$ cat src/rtl/ssd_pkg.sv
`default_nettype none
// ============================================================================
// Module   : ssd_pkg
// Brief    : Shared seven-segment constants: hex glyph table and blank pattern
// Revision : 1.0
// ============================================================================
package ssd_pkg;

   // Active-high glyphs {g,f,e,d,c,b,a}; entry 15 is leftmost
   localparam logic [15:0][6:0] c_GLYPH = {
      7'h71, 7'h79, 7'h5E, 7'h39, 7'h7C, 7'h77, 7'h6F, 7'h7F,
      7'h07, 7'h7D, 7'h6D, 7'h66, 7'h4F, 7'h5B, 7'h06, 7'h3F
   };

   localparam logic [6:0] SEG_OFF = 7'h00;

   function automatic logic [6:0] glyph_of(input logic [3:0] nib);
      return c_GLYPH[nib];
   endfunction

endpackage
`default_nettype wire

$ cat src/rtl/ssd_glyph.sv
`default_nettype none
// ============================================================================
// Module   : ssd_glyph
// Brief    : Hex nibble to active-high seven-segment glyph
// Revision : 1.0
// ============================================================================
module ssd_glyph
   import ssd_pkg::*;
(
   input  logic [3:0] i_nib,
   output logic [6:0] o_glyph
);

   assign o_glyph = glyph_of(i_nib);

endmodule
`default_nettype wire

$ cat src/rtl/ssd_mux.sv
`default_nettype none
// ============================================================================
// Module   : ssd_mux
// Brief    : Round-robin multiplexed seven-segment driver with load-strobed
//            shadow register. Define SSD_MUX_LEADING_ZERO_BLANK_EN to blank
//            leading zero digits (digit 0 always shown).
// Revision : 1.0
// ============================================================================
module ssd_mux
   import ssd_pkg::*;
#(
   parameter int DIGITS      = 4,
   parameter int REFRESH_DIV = 50000,
   parameter bit ACTIVE_LOW  = 1'b1
)(
   input  logic                  clk,
   input  logic                  rst,
   input  logic [4*DIGITS-1:0]   in,
   input  logic                  load,
   input  logic [DIGITS-1:0]     blank,
   output logic [6:0]            seg,
   output logic [DIGITS-1:0]     an
);

   localparam int CNT_W = $clog2(REFRESH_DIV);
   localparam int IDX_W = (DIGITS > 1) ? $clog2(DIGITS) : 1;

   logic [CNT_W-1:0]    r_cnt;
   logic [IDX_W-1:0]    r_idx;
   logic [4*DIGITS-1:0] r_val;
   logic [DIGITS-1:0]   r_blank;

   logic                w_wrap;
   logic [DIGITS-1:0]   w_blank_eff;
   logic [3:0]          w_nib;
   logic                w_blank_sel;
   logic [DIGITS-1:0]   w_an_hi;
   logic [6:0]          w_glyph;
   logic [6:0]          w_seg_hi;

   assign w_wrap = (r_cnt == CNT_W'(REFRESH_DIV - 1));

   always_ff @(posedge clk) begin
      if (rst)         r_cnt <= '0;
      else if (w_wrap) r_cnt <= '0;
      else             r_cnt <= r_cnt + 1'b1;
   end

   always_ff @(posedge clk) begin
      if (rst) begin
         r_val   <= '0;
         r_blank <= '0;
      end else if (load) begin
         r_val   <= in;
         r_blank <= blank;
      end
   end

   generate
      if (DIGITS > 1) begin : g_idx_scan
         always_ff @(posedge clk) begin
            if (rst)
               r_idx <= '0;
            else if (w_wrap)
               r_idx <= (r_idx == IDX_W'(DIGITS - 1)) ? '0 : r_idx + 1'b1;
         end
      end else begin : g_idx_fixed
         assign r_idx = '0;
      end
   endgenerate

`ifdef SSD_MUX_LEADING_ZERO_BLANK_EN
   logic [DIGITS-1:0] w_lz;

   // Scan from the top digit down; a digit is a leading zero while every digit
   // at or above it is zero. Digit 0 is never considered.
   always_comb begin : p_lz
      logic l_zero;
      l_zero = 1'b1;
      w_lz   = '0;
      for (int k = DIGITS - 1; k >= 1; k--) begin
         l_zero  = l_zero & (r_val[4*k +: 4] == 4'h0);
         w_lz[k] = l_zero;
      end
   end

   assign w_blank_eff = r_blank | w_lz;
`else
   assign w_blank_eff = r_blank;
`endif

   always_comb begin
      w_nib       = 4'h0;
      w_blank_sel = 1'b0;
      w_an_hi     = '0;
      for (int k = 0; k < DIGITS; k++) begin
         if (r_idx == IDX_W'(k)) begin
            w_nib       = r_val[4*k +: 4];
            w_blank_sel = w_blank_eff[k];
            w_an_hi[k]  = 1'b1;
         end
      end
   end

   ssd_glyph u_glyph (
      .i_nib   (w_nib),
      .o_glyph (w_glyph)
   );

   assign w_seg_hi = w_blank_sel ? SEG_OFF : w_glyph;

   generate
      if (ACTIVE_LOW) begin : g_pol_low
         assign seg = ~w_seg_hi;
         assign an  = ~w_an_hi;
      end else begin : g_pol_high
         assign seg = w_seg_hi;
         assign an  = w_an_hi;
      end
   endgenerate

endmodule
`default_nettype wire

$ cat config.mk
export PLATFORM = asap7
export DESIGN_NAME = ssd_mux
export DESIGN_NICKNAME = d
export VERILOG_FILES = /design/src/rtl/ssd_pkg.sv /design/src/rtl/ssd_glyph.sv /design/src/rtl/ssd_mux.sv
export SDC_FILE = /design/constraint.sdc
export NUM_CORES = 1
export LEC_CHECK = 0
export BUFFER_PORTS_ARGS = -buffer_cell BUFx2_ASAP7_75t_R
export CAP_MARGIN = 20
export CORE_ASPECT_RATIO = 1.2
export CORE_MARGIN = 2
export CORE_UTILIZATION = 30
export CORNER = BC
export DETAILED_ROUTE_END_ITERATION = 12
export HOLD_SLACK_MARGIN = 12.0
export PLACE_DENSITY = 0.45
export SLEW_MARGIN = 30
export SYNTH_ARGS = -nofsm -noshare
export SYNTH_HDL_FRONTEND = slang
export SYNTH_HIERARCHICAL = 1
export SYNTH_MINIMUM_KEEP_SIZE = 0
export SYNTH_SLANG_ARGS = --single-unit
export TNS_END_PERCENT = 5
$ cat constraint.sdc
# times in ps, capacitances in fF
create_clock -name clk -period 450 [get_ports clk]
set_clock_uncertainty 15 [all_clocks]
set_input_delay 135 -clock clk [delete_from_list [all_inputs] [get_ports clk]]
set_output_delay 135 -clock clk [all_outputs]
set_load 2 [all_outputs]
-- Yosys cells after proc, flatten, opt, wreduce, memory -nomap -nowiden
Memory sizes are Yosys's and may differ from the RTL's.
Cells that the tools add are included.
- add/sub/neg operators: 2
- magnitude comparators: 1
- equality and inequality tests: 4
- mux-type cells: 15
- bitwise operators: 2
- reduce and logical (&&, ||, !) cells: 2
- operator list (kind ; count):
    $add 16x1->16 const B ; 1
    $eq 16x16->1 const B ; 1
    $mux 4 ; 4
    $mux 7 ; 2
    $mux 1 ; 8
    $not 7->7 ; 1
    $lt 4x5->1 const B ; 1
    $eq 2x2->1 const B ; 2
    $not 4->4 ; 1
    $add 2x1->2 const B ; 1
    $eq 2x1->1 const B ; 1
    $logic_not 2->1 ; 1
    $mux 2 ; 1
    $reduce_or 2->1 ; 1
- register bits after elaboration: 38
- ROM bits: 112
- bits of input ports: 23
- word-level logic and storage cells: 31
- memories: 1
- memory list (name ; depth ; width ; read ports ; clocked after Yosys merged registers in ; write ports ; line ; source):
    (no name shown) ; 16 ; 7 ; 1 ; 0 ; 0 ; ssd_pkg.sv:18 ; return c_GLYPH[nib];

-- Longest topological paths before layout
Gate-level depths: netlist (run 1).
- depth in word-level cells: 9
- mapped depth: 9
- depth with buffers taken out: 7

-- By module
Netlist (run 1), hierarchy kept.
- modules (own cells, without submodules) (module ; times used ; cells each ; area an instance (um^2) ; seq. area each (um^2)):
    ssd_mux ; 1 ; 210 ; 27.338 ; 11.081
    ssd_glyph ; 1 ; 36 ; 3.630 ; 0.000

-- Least setup slack after synthesis (run 1)
Ideal clock, no wire load.
- path kind: register -> output
- from: reg r_idx[0]
- to: out seg[1]
- data arrival time: 215.2 ps
- setup slack: 84.8 ps
- stages on the path, launching flop included: 10
- cells stage by stage: DFFHQNx1 > BUFx2 > INVx1 > OAI21x1 > AO21x1 > BUFx6f > INVx3 > OR4x1 > OA211x2 > NAND2x1
- cells in the longest elaborated chain, start to end: 9
- RTL lines (what ; line ; source):
    from (decl) ; ssd_mux.sv:29 ; logic [IDX_W-1:0] r_idx;
    from (signal assigned) ; ssd_mux.sv:65 ; r_idx <= (r_idx == IDX_W'(DIGITS - 1)) ? '0 : r_idx + 1'b1;
    $logic_not 2->1 ; ssd_mux.sv:97 ; if (r_idx == IDX_W'(k)) begin
    $mux 4 (3 in a row) ; ssd_mux.sv:97 ;
    $mux 4 * ; ssd_mux.sv:97 ;
    net w_nib[0] ; ssd_mux.sv:35 ; logic [3:0] w_nib;
    $mem_v2 16x7 * ; -- ;
    $mux 7 (not written as such) * ; ssd_pkg.sv:18 ;
    net w_glyph[1] ; ssd_mux.sv:38 ; logic [6:0] w_glyph;
    $mux 7 * ; ssd_mux.sv:110 ; assign w_seg_hi = w_blank_sel ? SEG_OFF : w_glyph;
    $not 7->7 * ; ssd_mux.sv:114 ; assign seg = ~w_seg_hi;
    to (decl) ; ssd_mux.sv:21 ; output logic [6:0] seg,
The timed path passes the listed nets; every way through them passes the cells marked *. The select of a mux whose other input is x is not followed.

-- Worst setup path in the final report (run 1)
- from: reg r_idx[0]
- to: out seg[3]
The elaborated chain is that of the path after synthesis.

==> results of run 1 <==
[placed cells by master (no fill, tap or decap), types with 5 or more instances in the layout]
| cell type | netlist | routed |
|---|---|---|
| OA211x2 | 32 | 32 |
| NAND2x1 | 44 | 44 |
| OR3x1 | 13 | 13 |
| AND2x2 | 7 | 7 |
| INVx1 | 19 | 19 |
| DFFHQNx1 | 38 | 37 |
| BUFx2 | 9 | 33 |
| OAI21x1 | 9 | 9 |
| AND3x1 | 13 | 13 |
| BUFx4 | 0 | 5 |
| OR2x2 | 6 | 6 |
| OR4x1 | 15 | 15 |
| AO21x1 | 7 | 6 |
[kinds of logic after synthesis]
| logic type | share of synthesized area |
|---|---|
| AND/OR/NAND/NOR | 0.3249 |
| AO/OA/AOI/OAI | 0.1992 |
| buffers and inverters | 0.08804 |
| flip-flops | 0.3578 |
| XOR/XNOR | 0.02589 |
| adder cells (fa/ha/maj) | 0.004237 |
[what timing repair did]
item,in CTS,in global routing
cloned,0,0
resized for setup,1,1
pin swaps,0,0
setup endpoints to repair,1,1
[critical path: stages (launching register included)]
cell and delay [ps]:
DFFHQNx2 56, BUFx6f 23, NAND2x1 9, OA211x2 20
AO21x1 29, INVx2 21, OA211x2 32, OR3x2 24
NAND2x1 9, BUFx2 17
[per-layer routing]
layer / vias to the layer above / part of all wire / GRT usage
M1: 907 / - / -
M2: 1142 / 0.40 / 0.07435
M3: 59 / 0.50 / 0.07644
M4: 23 / 0.054 / 0.01289
M5: 0 / 0.044 / 0.01580
M6: 0 / 0 / 0
M7: - / 0 / 0
[worst max-delay path by stage]
stage / from / to / slack (ps)
2_1_floorplan: r_idx[0] / seg[1] / 85
3_3_place_gp: r_idx[0] / seg[3] / 51
3_5_place_dp: r_idx[0] / seg[3] / 49
4_1_cts: r_idx[0] / seg[3] / 5
5_1_grt: r_idx[0] / seg[3] / 1
6_report: r_idx[0] / seg[3] / 14
[through the flow]
step | cells | setup WS (ps) | cell area, µm²
after floorplan | 246 | 84.78 | 30.97
after global placement | 346 | 51.15 | 34.47
after detailed placement | 346 | 48.84 | 34.47
after CTS | 354 | 4.990 | 35.24
after global routing | 354 | 1.499 | 35.25
final | 354 | 13.52 | 35.25
[synthesized netlist by cell type, drive strengths merged (3+ instances only)]
master	instances
OR4	15
OAI21	9
OA211	32
NAND2	44
OR2	6
AND2	8
AND3	14
AO21	7
NOR2	3
INV	23
OR3	14
XOR2	3
BUF	17
DFFHQN	38
[layout make-up]
type / count / share of cell area
multi-input combinational: 168 / 0.4872
sequential: 38 / 0.3147
timing repair buffer: 37 / 0.07982
tap: 80 / 0.06617
inverter: 23 / 0.03060
clock buffer: 5 / 0.01447
clock inverter: 3 / 0.007031
[flip-flops by register name (all words and copies together) (netlist names)]
name / count
r_val: 16
r_idx: 2
r_cnt: 16
r_blank: 4
[power breakdown]
part / internal (µW) / total, µW / leakage [µW] / switching [µW]
combinational: 24.7 / 46.2 / 0.0150 / 21.4
sequential: 132 / 138 / 0.00620 / 5.45
clock: 30.9 / 79.3 / 0.000560 / 48.4
total: 188 / 263 / 0.0218 / 75.3
==> impl_metrics.yaml, run 1 <==
power:
  power.density_nw_per_um2: 7469
  p_leak_uw: 0.02178
  power_uw: 263.3
  ir_worst_vdd_mv: 1.556
floorplanning:
  die_h_um: 15.13
  core_um2: 99.14
  die_w_um: 13.27
  boundaryPins: 34
  rows: 40
  die-area_um2: 200.8
  initial_utilization: 0.3124
drt:
  ant_nets: 0
  drt_iter0_markers: 38
  drt_wl_total_um: 614
  vias_per_cell: 6.020
  vias: 2131
  wl_m3_um: 305
  firstDrtPassIters: 2
  post-route-drc-count: 0
  wl_m2_um: 248
  wl_m4_um: 33
  wl_per_cell_um: 1.734
final_layout:
  drive_above_1_share: 0.3978
  diodes: 0
  num-fill-cells: 514
  nNetsFinal: 296
  synthToLayoutAreaGrowth_pct: 13.84
  utilization: 0.3556
  regArea_um2: 11.10
  multiInputGateArea_um2: 17.18
critical_path:
  rr_endpoint: "r_cnt[14]"
  end_kind: "output pin"
  critPathMaxFanout: 14
  critPathKind: "reg2out"
  startpoint_type: "register"
  arrival_ps: 286
  worstRegToRegCells: 4
  worstPathRequired_ps: 300
  r2r_start: "r_cnt[0]"
  rrSetupSlack_ps: 213
sta:
  setup_viol: 0
  whs_ps: 33.96
  period_needed_ps: 436.5
  period_share: 0.9700
  slew_viol_final: 0
  worst_pin_slew_ps: 104.2
  fmax_mhz: 2291
  finalHoldViolCount: 0
  tns_ps: 0
  rsz0062_at_grt: "false"
  slew-limit-headroom: 0.6745
placed_design:
  place_hpwl_um: 468.6
  gp_congestion: 0.5103
  io_buffers: 33
flow_run:
  cap_violations: 0
clocking:
  cts_root_buf: "BUFx4"
  cts_hold_buf: 0
  clk_latency_ps: 43
  cts_sinks: 38
  cts_tree: "built"
  clk_pin_slew_ps: 19
  cts_buffers: 5
  htreeDepth: 2
  cts_setup_buffers: 0
  cts.path.max_buffers: 2
min_path:
  hold_start: "r_cnt[3]"
  min_path_cells: 2
  holdPathEnd: "r_cnt[3]"
  worstHoldPathType: "reg2reg"
synthesis:
  synth_ff_type: "DFFHQNx1"
  synth_top_area_frac: 0.3578
  syn_nets: 269
  synthTopCellsByArea: "DFFHQNx1 (36%), NAND2x1 (12%), OA211x2 (12%)"
  yosysUniqueCellTypes: 30
  synth.avg_cell_area_um2: 0.1259
  synth.largest_area_cell: "DFFHQNx1"
  ys_ff_latch: 38
  yosysSeqAreaShare: 0.3578
  netlist_area_um2: 30.97
  synthCells: 246
  ys_async_sr_fraction: 0
  ys_warn_count: 33
run_status:
  outcome: "completed"
global_route:
  grt_remaining_overflow: 0
  grt_pass1_wl_um: 967
  grtUsageTotal: 0.03699
  first_global_vias: 1986
  grt_max_degree: 41
(Power assumes the default switching activity.)
==> run 2, diff against run 1 <==
- ABC_AREA: unset -> 1
- CORE_MARGIN: 2 -> 1
- PLACE_DENSITY: 0.45 -> unset
- PLACE_DENSITY_LB_ADDON: unset -> 0.15
==> run 2 against run 1 <==
Sequential power barely moved. Wire length rose by 4.7%. Utilization shrank 1.4 points. Sequential share of layout area decreased by 4.0 points.
==> impl_metrics.yaml, run 2 <==
run_status:
  outcome: "completed"
sta:
  rsz0062_at_grt: "false"
  worst_pin_slew_ps: 130.5
  slew_viol_final: 0
  setup_viol: 0
  tns_ps: 0
  fmax_mhz: 2293
  slew-limit-headroom: 0.5920
  period_needed_ps: 436.0
  finalHoldViolCount: 0
  period_share: 0.9690
floorplanning:
  boundaryPins: 34
  die_w_um: 11.99
  initial_utilization: 0.3042
  die-area_um2: 167.6
  core_um2: 118.0
  rows: 44
  die_h_um: 13.98
critical_path:
  critPathKind: "reg2out"
  critPathMaxFanout: 11
  arrival_ps: 286
  end_kind: "output pin"
  worstRegToRegCells: 6
  startpoint_type: "register"
  worstPathRequired_ps: 300
clocking:
  htreeDepth: 2
  clk_latency_ps: 42
  cts_buffers: 5
  cts_tree: "built"
  clk_pin_slew_ps: 18
  cts_root_buf: "BUFx4"
  ctsResizeCount: 0
  cts_hold_buf: 0
  cts_sinks: 38
  cts.path.max_buffers: 2
  cts_setup_buffers: 0
synthesis:
  ys_ff_latch: 38
  synth.largest_area_cell: "DFFHQNx1"
  synthTopCellsByArea: "DFFHQNx1 (31%), OA21x2 (11%), NOR2x1 (6.6%)"
  ys_async_sr_fraction: 0
  synth_top_area_frac: 0.3086
  yosysSeqAreaShare: 0.3086
  synthCells: 289
  syn_nets: 312
  synth.most_common_cell: "INVx1"
  ys_warn_count: 33
  synth.avg_cell_area_um2: 0.1243
  yosysUniqueCellTypes: 32
  ys_top_cells_by_count: "INVx1 (39), DFFHQNx1 (38), OA21x2 (38), NOR2x1 (27), NAND2x1 (21)"
  netlist_area_um2: 35.91
  synth_ff_type: "DFFHQNx1"
drt:
  vias: 2252
  vias_per_cell: 5.560
  firstDrtPassIters: 2
  ant_nets: 0
  drt_wl_total_um: 643
  drt_iter0_markers: 24
  wl_per_cell_um: 1.588
  post-route-drc-count: 0
power:
  ir_worst_vdd_mv: 1.796
  power.density_nw_per_um2: 7117
  p_leak_uw: 0.02401
global_route:
  grt_pass1_wl_mm: 1.064
  grtUsageTotal: 0.04854
  grt_remaining_overflow: 0
  grt_max_degree: 24
  first_global_vias: 2244
placed_design:
  gp_congestion: 0.4913
  place_hpwl_um: 499.1
  io_buffers: 33
final_layout:
  num-fill-cells: 615
  diodes: 0
  nNetsFinal: 339
  layout_commonest_cell: "INVx1"
  synthToLayoutAreaGrowth_pct: 12.18
  regArea_um2: 11.08
  largestRegisters: "r_cnt (16), r_val (16), r_blank (4)"
  final_cell_mix: "INVx1 (39), OA21x2 (38), DFFHQNx1 (38), BUFx2 (34), NOR2x1 (27)"
  multiInputGateArea_um2: 21.05
  drive_above_1_share: 0.4164
  utilization: 0.3413
min_path:
  min_path_cells: 2
  worstHoldPathType: "reg2reg"
flow_run:
  cap_violations: 0
-- run 2: final cells by class --
| type | count | share of cell area |
|---|---|---|
| sequential | 38 | 0.2751 |
| inverter | 45 | 0.05357 |
| clock buffer | 8 | 0.02316 |
| timing repair buffer | 34 | 0.06189 |
| tap | 88 | 0.06370 |
| multi-input combinational | 192 | 0.5226 |
-- run 2: cells by family (layout without fill, tap and decap cells) --
kind of cell,after synthesis,after routing,synth area share
xor+xnor,7,7,0.03207
flops,38,38,0.3086
buf+inv,59,87,0.1052
simple gates,98,98,0.2858
compound gates,87,87,0.2684
-- run 2: final timing paths --
| check | start | end | slack [ps] |
|---|---|---|---|
| setup reg to reg | r_cnt[0] | r_cnt[15] | 237 |
| hold / removal | r_cnt[9] | r_cnt[9] | 32 |
| hold reg to reg | r_cnt[9] | r_cnt[9] | 32 |
| setup / recovery | r_idx[0] | seg[0] | 14 |
-- run 2: layer usage --
layer	vias up	wire length, µm	track usage
M1	974	-	-
M2	1183	276	0.1053
M4	20	28	0.01241
M3	75	321	0.1040
M6	0	0	0
M7	-	0	0
M5	0	17	0.01175
-- run 2: stage by stage --
| step | hold WS [ps] | cells | area, µm² | setup slack [ps] | power, µW |
|---|---|---|---|---|---|
| after floorplan | 30.64 | 289 | 35.91 | 112.2 | 189.0 |
| after global placement | 32.06 | 397 | 39.35 | 65.44 | 197.6 |
| after detailed placement | 32.20 | 397 | 39.35 | 62.49 | 197.4 |
| after CTS | 32.64 | 405 | 40.28 | 14.56 | 289.7 |
| after global routing | 34.40 | 405 | 40.28 | 3.536 | 294.9 |
| final | 32.28 | 405 | 40.28 | 13.95 | 286.7 |
-- run 2: critical path, cell delays in order (launching register included) --
cell	delay, ps
DFFHQNx1	58
NOR2x1	27
AND2x2	23
OR4x1	25
BUFx3	23
INVx1	22
AOI21x1	15
OAI21x1	16
NAND2x2	8
OAI21x1	6
BUFx2	19
-- run 2: where the power goes --
group          switching [µW]  internal, µW  leakage (µW)
Sequential               2.68           132       0.00616
Combinational            30.2          27.0        0.0171
Clock                    44.6          49.8      0.000739
Total                    77.4           209        0.0240
==> run 3, diff against run 2 <==
- PLACE_DENSITY: unset -> 0.52
- PLACE_DENSITY_LB_ADDON: 0.15 -> unset
==> run 3 against run 2 <==
Via count increased by 1.1%. First-iteration DRC count increased by 54%. Die area unchanged. Global-route usage decreased by 0.13 points. Critical path depth decreased by 1. Critical endpoint unchanged. Highest routed layer unchanged.
==> impl_metrics.yaml, run 3 (synthesis gave the netlist of run 2 again) <==
run_status:
  outcome: "completed"
critical_path:
  path_buf_inv: 2
  worstPathRequired_ps: 300
  crit_path_start: "r_idx[0]"
  r2r_start: "r_cnt[10]"
  critPathMaxFanout: 8
  end_kind: "output pin"
  critPathMostFrequentCell: "OAI21x1"
  startpoint_type: "register"
  arrival_ps: 285
  critPathKind: "reg2out"
  crit_family: "simple AND/OR/NAND/NOR gates"
  cpPeakStageDelay_ps: 54
  path_cells: "NOR2x1 -> AND2x2 -> OR4x1 -> INVx1 -> AOI21x1 -> OAI21x1 -> NAND2x2 -> OAI21x1 -> BUFx2"
  cp_slowest_cell: "DFFHQNx2"
global_route:
  grt_max_degree: 24
  grtUsageTotal: 0.04721
  grt_pass1_wl_mm: 1.023
  grt_remaining_overflow: 0
  first_global_vias: 2232
clocking:
  cts_tree: "built"
  clk_pin_slew_ps: 18
  clk_latency_ps: 42
  htreeDepth: 2
  cts_root_buf: "BUFx4"
  cts_buffers: 5
  cts.path.max_buffers: 2
  cts_setup_buffers: 0
  cts_sinks: 38
  ctsResizeCount: 0
  cts_hold_buf: 0
drt:
  post-route-drc-count: 0
  drt_wl_total_um: 626
  vias: 2276
  wl_m3_um: 315
  wl_m2_um: 256
  wl_m4_um: 24
  wl_per_cell_um: 1.546
  vias_per_cell: 5.620
  drt_iter0_markers: 37
  ant_nets: 0
  firstDrtPassIters: 3
power:
  ir_worst_vdd_mv: 1.858
  power_uw: 286.1
  power.density_nw_per_um2: 7098
  p_leak_uw: 0.02406
final_layout:
  synthToLayoutAreaGrowth_pct: 12.22
  multiInputGateArea_um2: 21.05
  num-fill-cells: 579
  nNetsFinal: 339
  drive_above_1_share: 0.4196
  largestRegisters: "r_cnt (16), r_val (16), r_blank (4)"
  regArea_um2: 11.10
  layout_commonest_cell: "INVx1"
  diodes: 0
  utilization: 0.3414
  final_cell_mix: "INVx1 (39), OA21x2 (38), DFFHQNx1 (37), BUFx2 (34), NOR2x1 (27)"
sta:
  tns_ps: 0
  period_needed_ps: 434.9
  whs_ps: 32.16
  fmax_mhz: 2299
  setup_viol: 0
  worst_pin_slew_ps: 124.9
  rsz0062_at_grt: "false"
  finalHoldViolCount: 0
  slew-limit-headroom: 0.6097
  slew_viol_final: 0
  period_share: 0.9665
floorplanning:
  core_um2: 118.0
  die-area_um2: 167.6
  die_w_um: 11.99
  rows: 44
  die_h_um: 13.98
  initial_utilization: 0.3042
  boundaryPins: 34
min_path:
  worstHoldPathType: "reg2reg"
  hold_start: "r_cnt[9]"
flow_run:
  cap_violations: 0
placed_design:
  io_buffers: 33
  place_hpwl_um: 502.1
  gp_congestion: 0.4945
## run 3: cell types whose count changed in the layout (fill, tap and decap cells not counted)
cell,before,now
DFFHQNx1,38,37
DFFHQNx2,0,1
## run 3: where the power goes
part / total (µW) / switching [µW] / internal, µW
Sequential: 135 / 2.65 / 133
Clock: 93.7 / 44.0 / 49.7
Combinational: 57.2 / 30.1 / 27.0
Total: 286 / 76.7 / 209
## run 3: metrics by stage
stage,cell area (µm²),worst slack (ps),cells
2_1_floorplan,35.91,112.2,289
3_3_place_gp,39.35,57.19,397
3_5_place_dp,39.35,53.74,397
4_1_cts,40.28,6.650,405
5_1_grt,40.30,4.821,405
6_report,40.30,15.07,405
## run 3: worst min-delay path: stages (launching register included)
cell and delay [ps]:
DFFHQNx1 41, XNOR2x1 13, NOR2x2 6
## run 3: final timing paths
path	end	slack, ps	cells past startpoint
max	seg[0]	15	9
min	r_cnt[9]	32	2
max reg2reg	r_cnt[15]	238	6
min reg2reg	r_cnt[9]	32	2
## run 3: final cells by class
| cell class | instances | area share |
|---|---|---|
| sequential | 38 | 0.2753 |
| timing repair buffer | 34 | 0.06187 |
| multi-input combinational | 192 | 0.5224 |
| tap | 88 | 0.06368 |
| clock buffer | 8 | 0.02315 |
| inverter | 45 | 0.05355 |
## run 3: routing by layer
metal  share of wire  up-vias  global-route usage
M6                 0        0                   0
M3              0.50       57             0.09835
M2              0.41     1217             0.09881
M1                 -      976                   -
M5             0.046        0             0.01983
M4             0.038       26             0.01171
M7                 0        -                   0
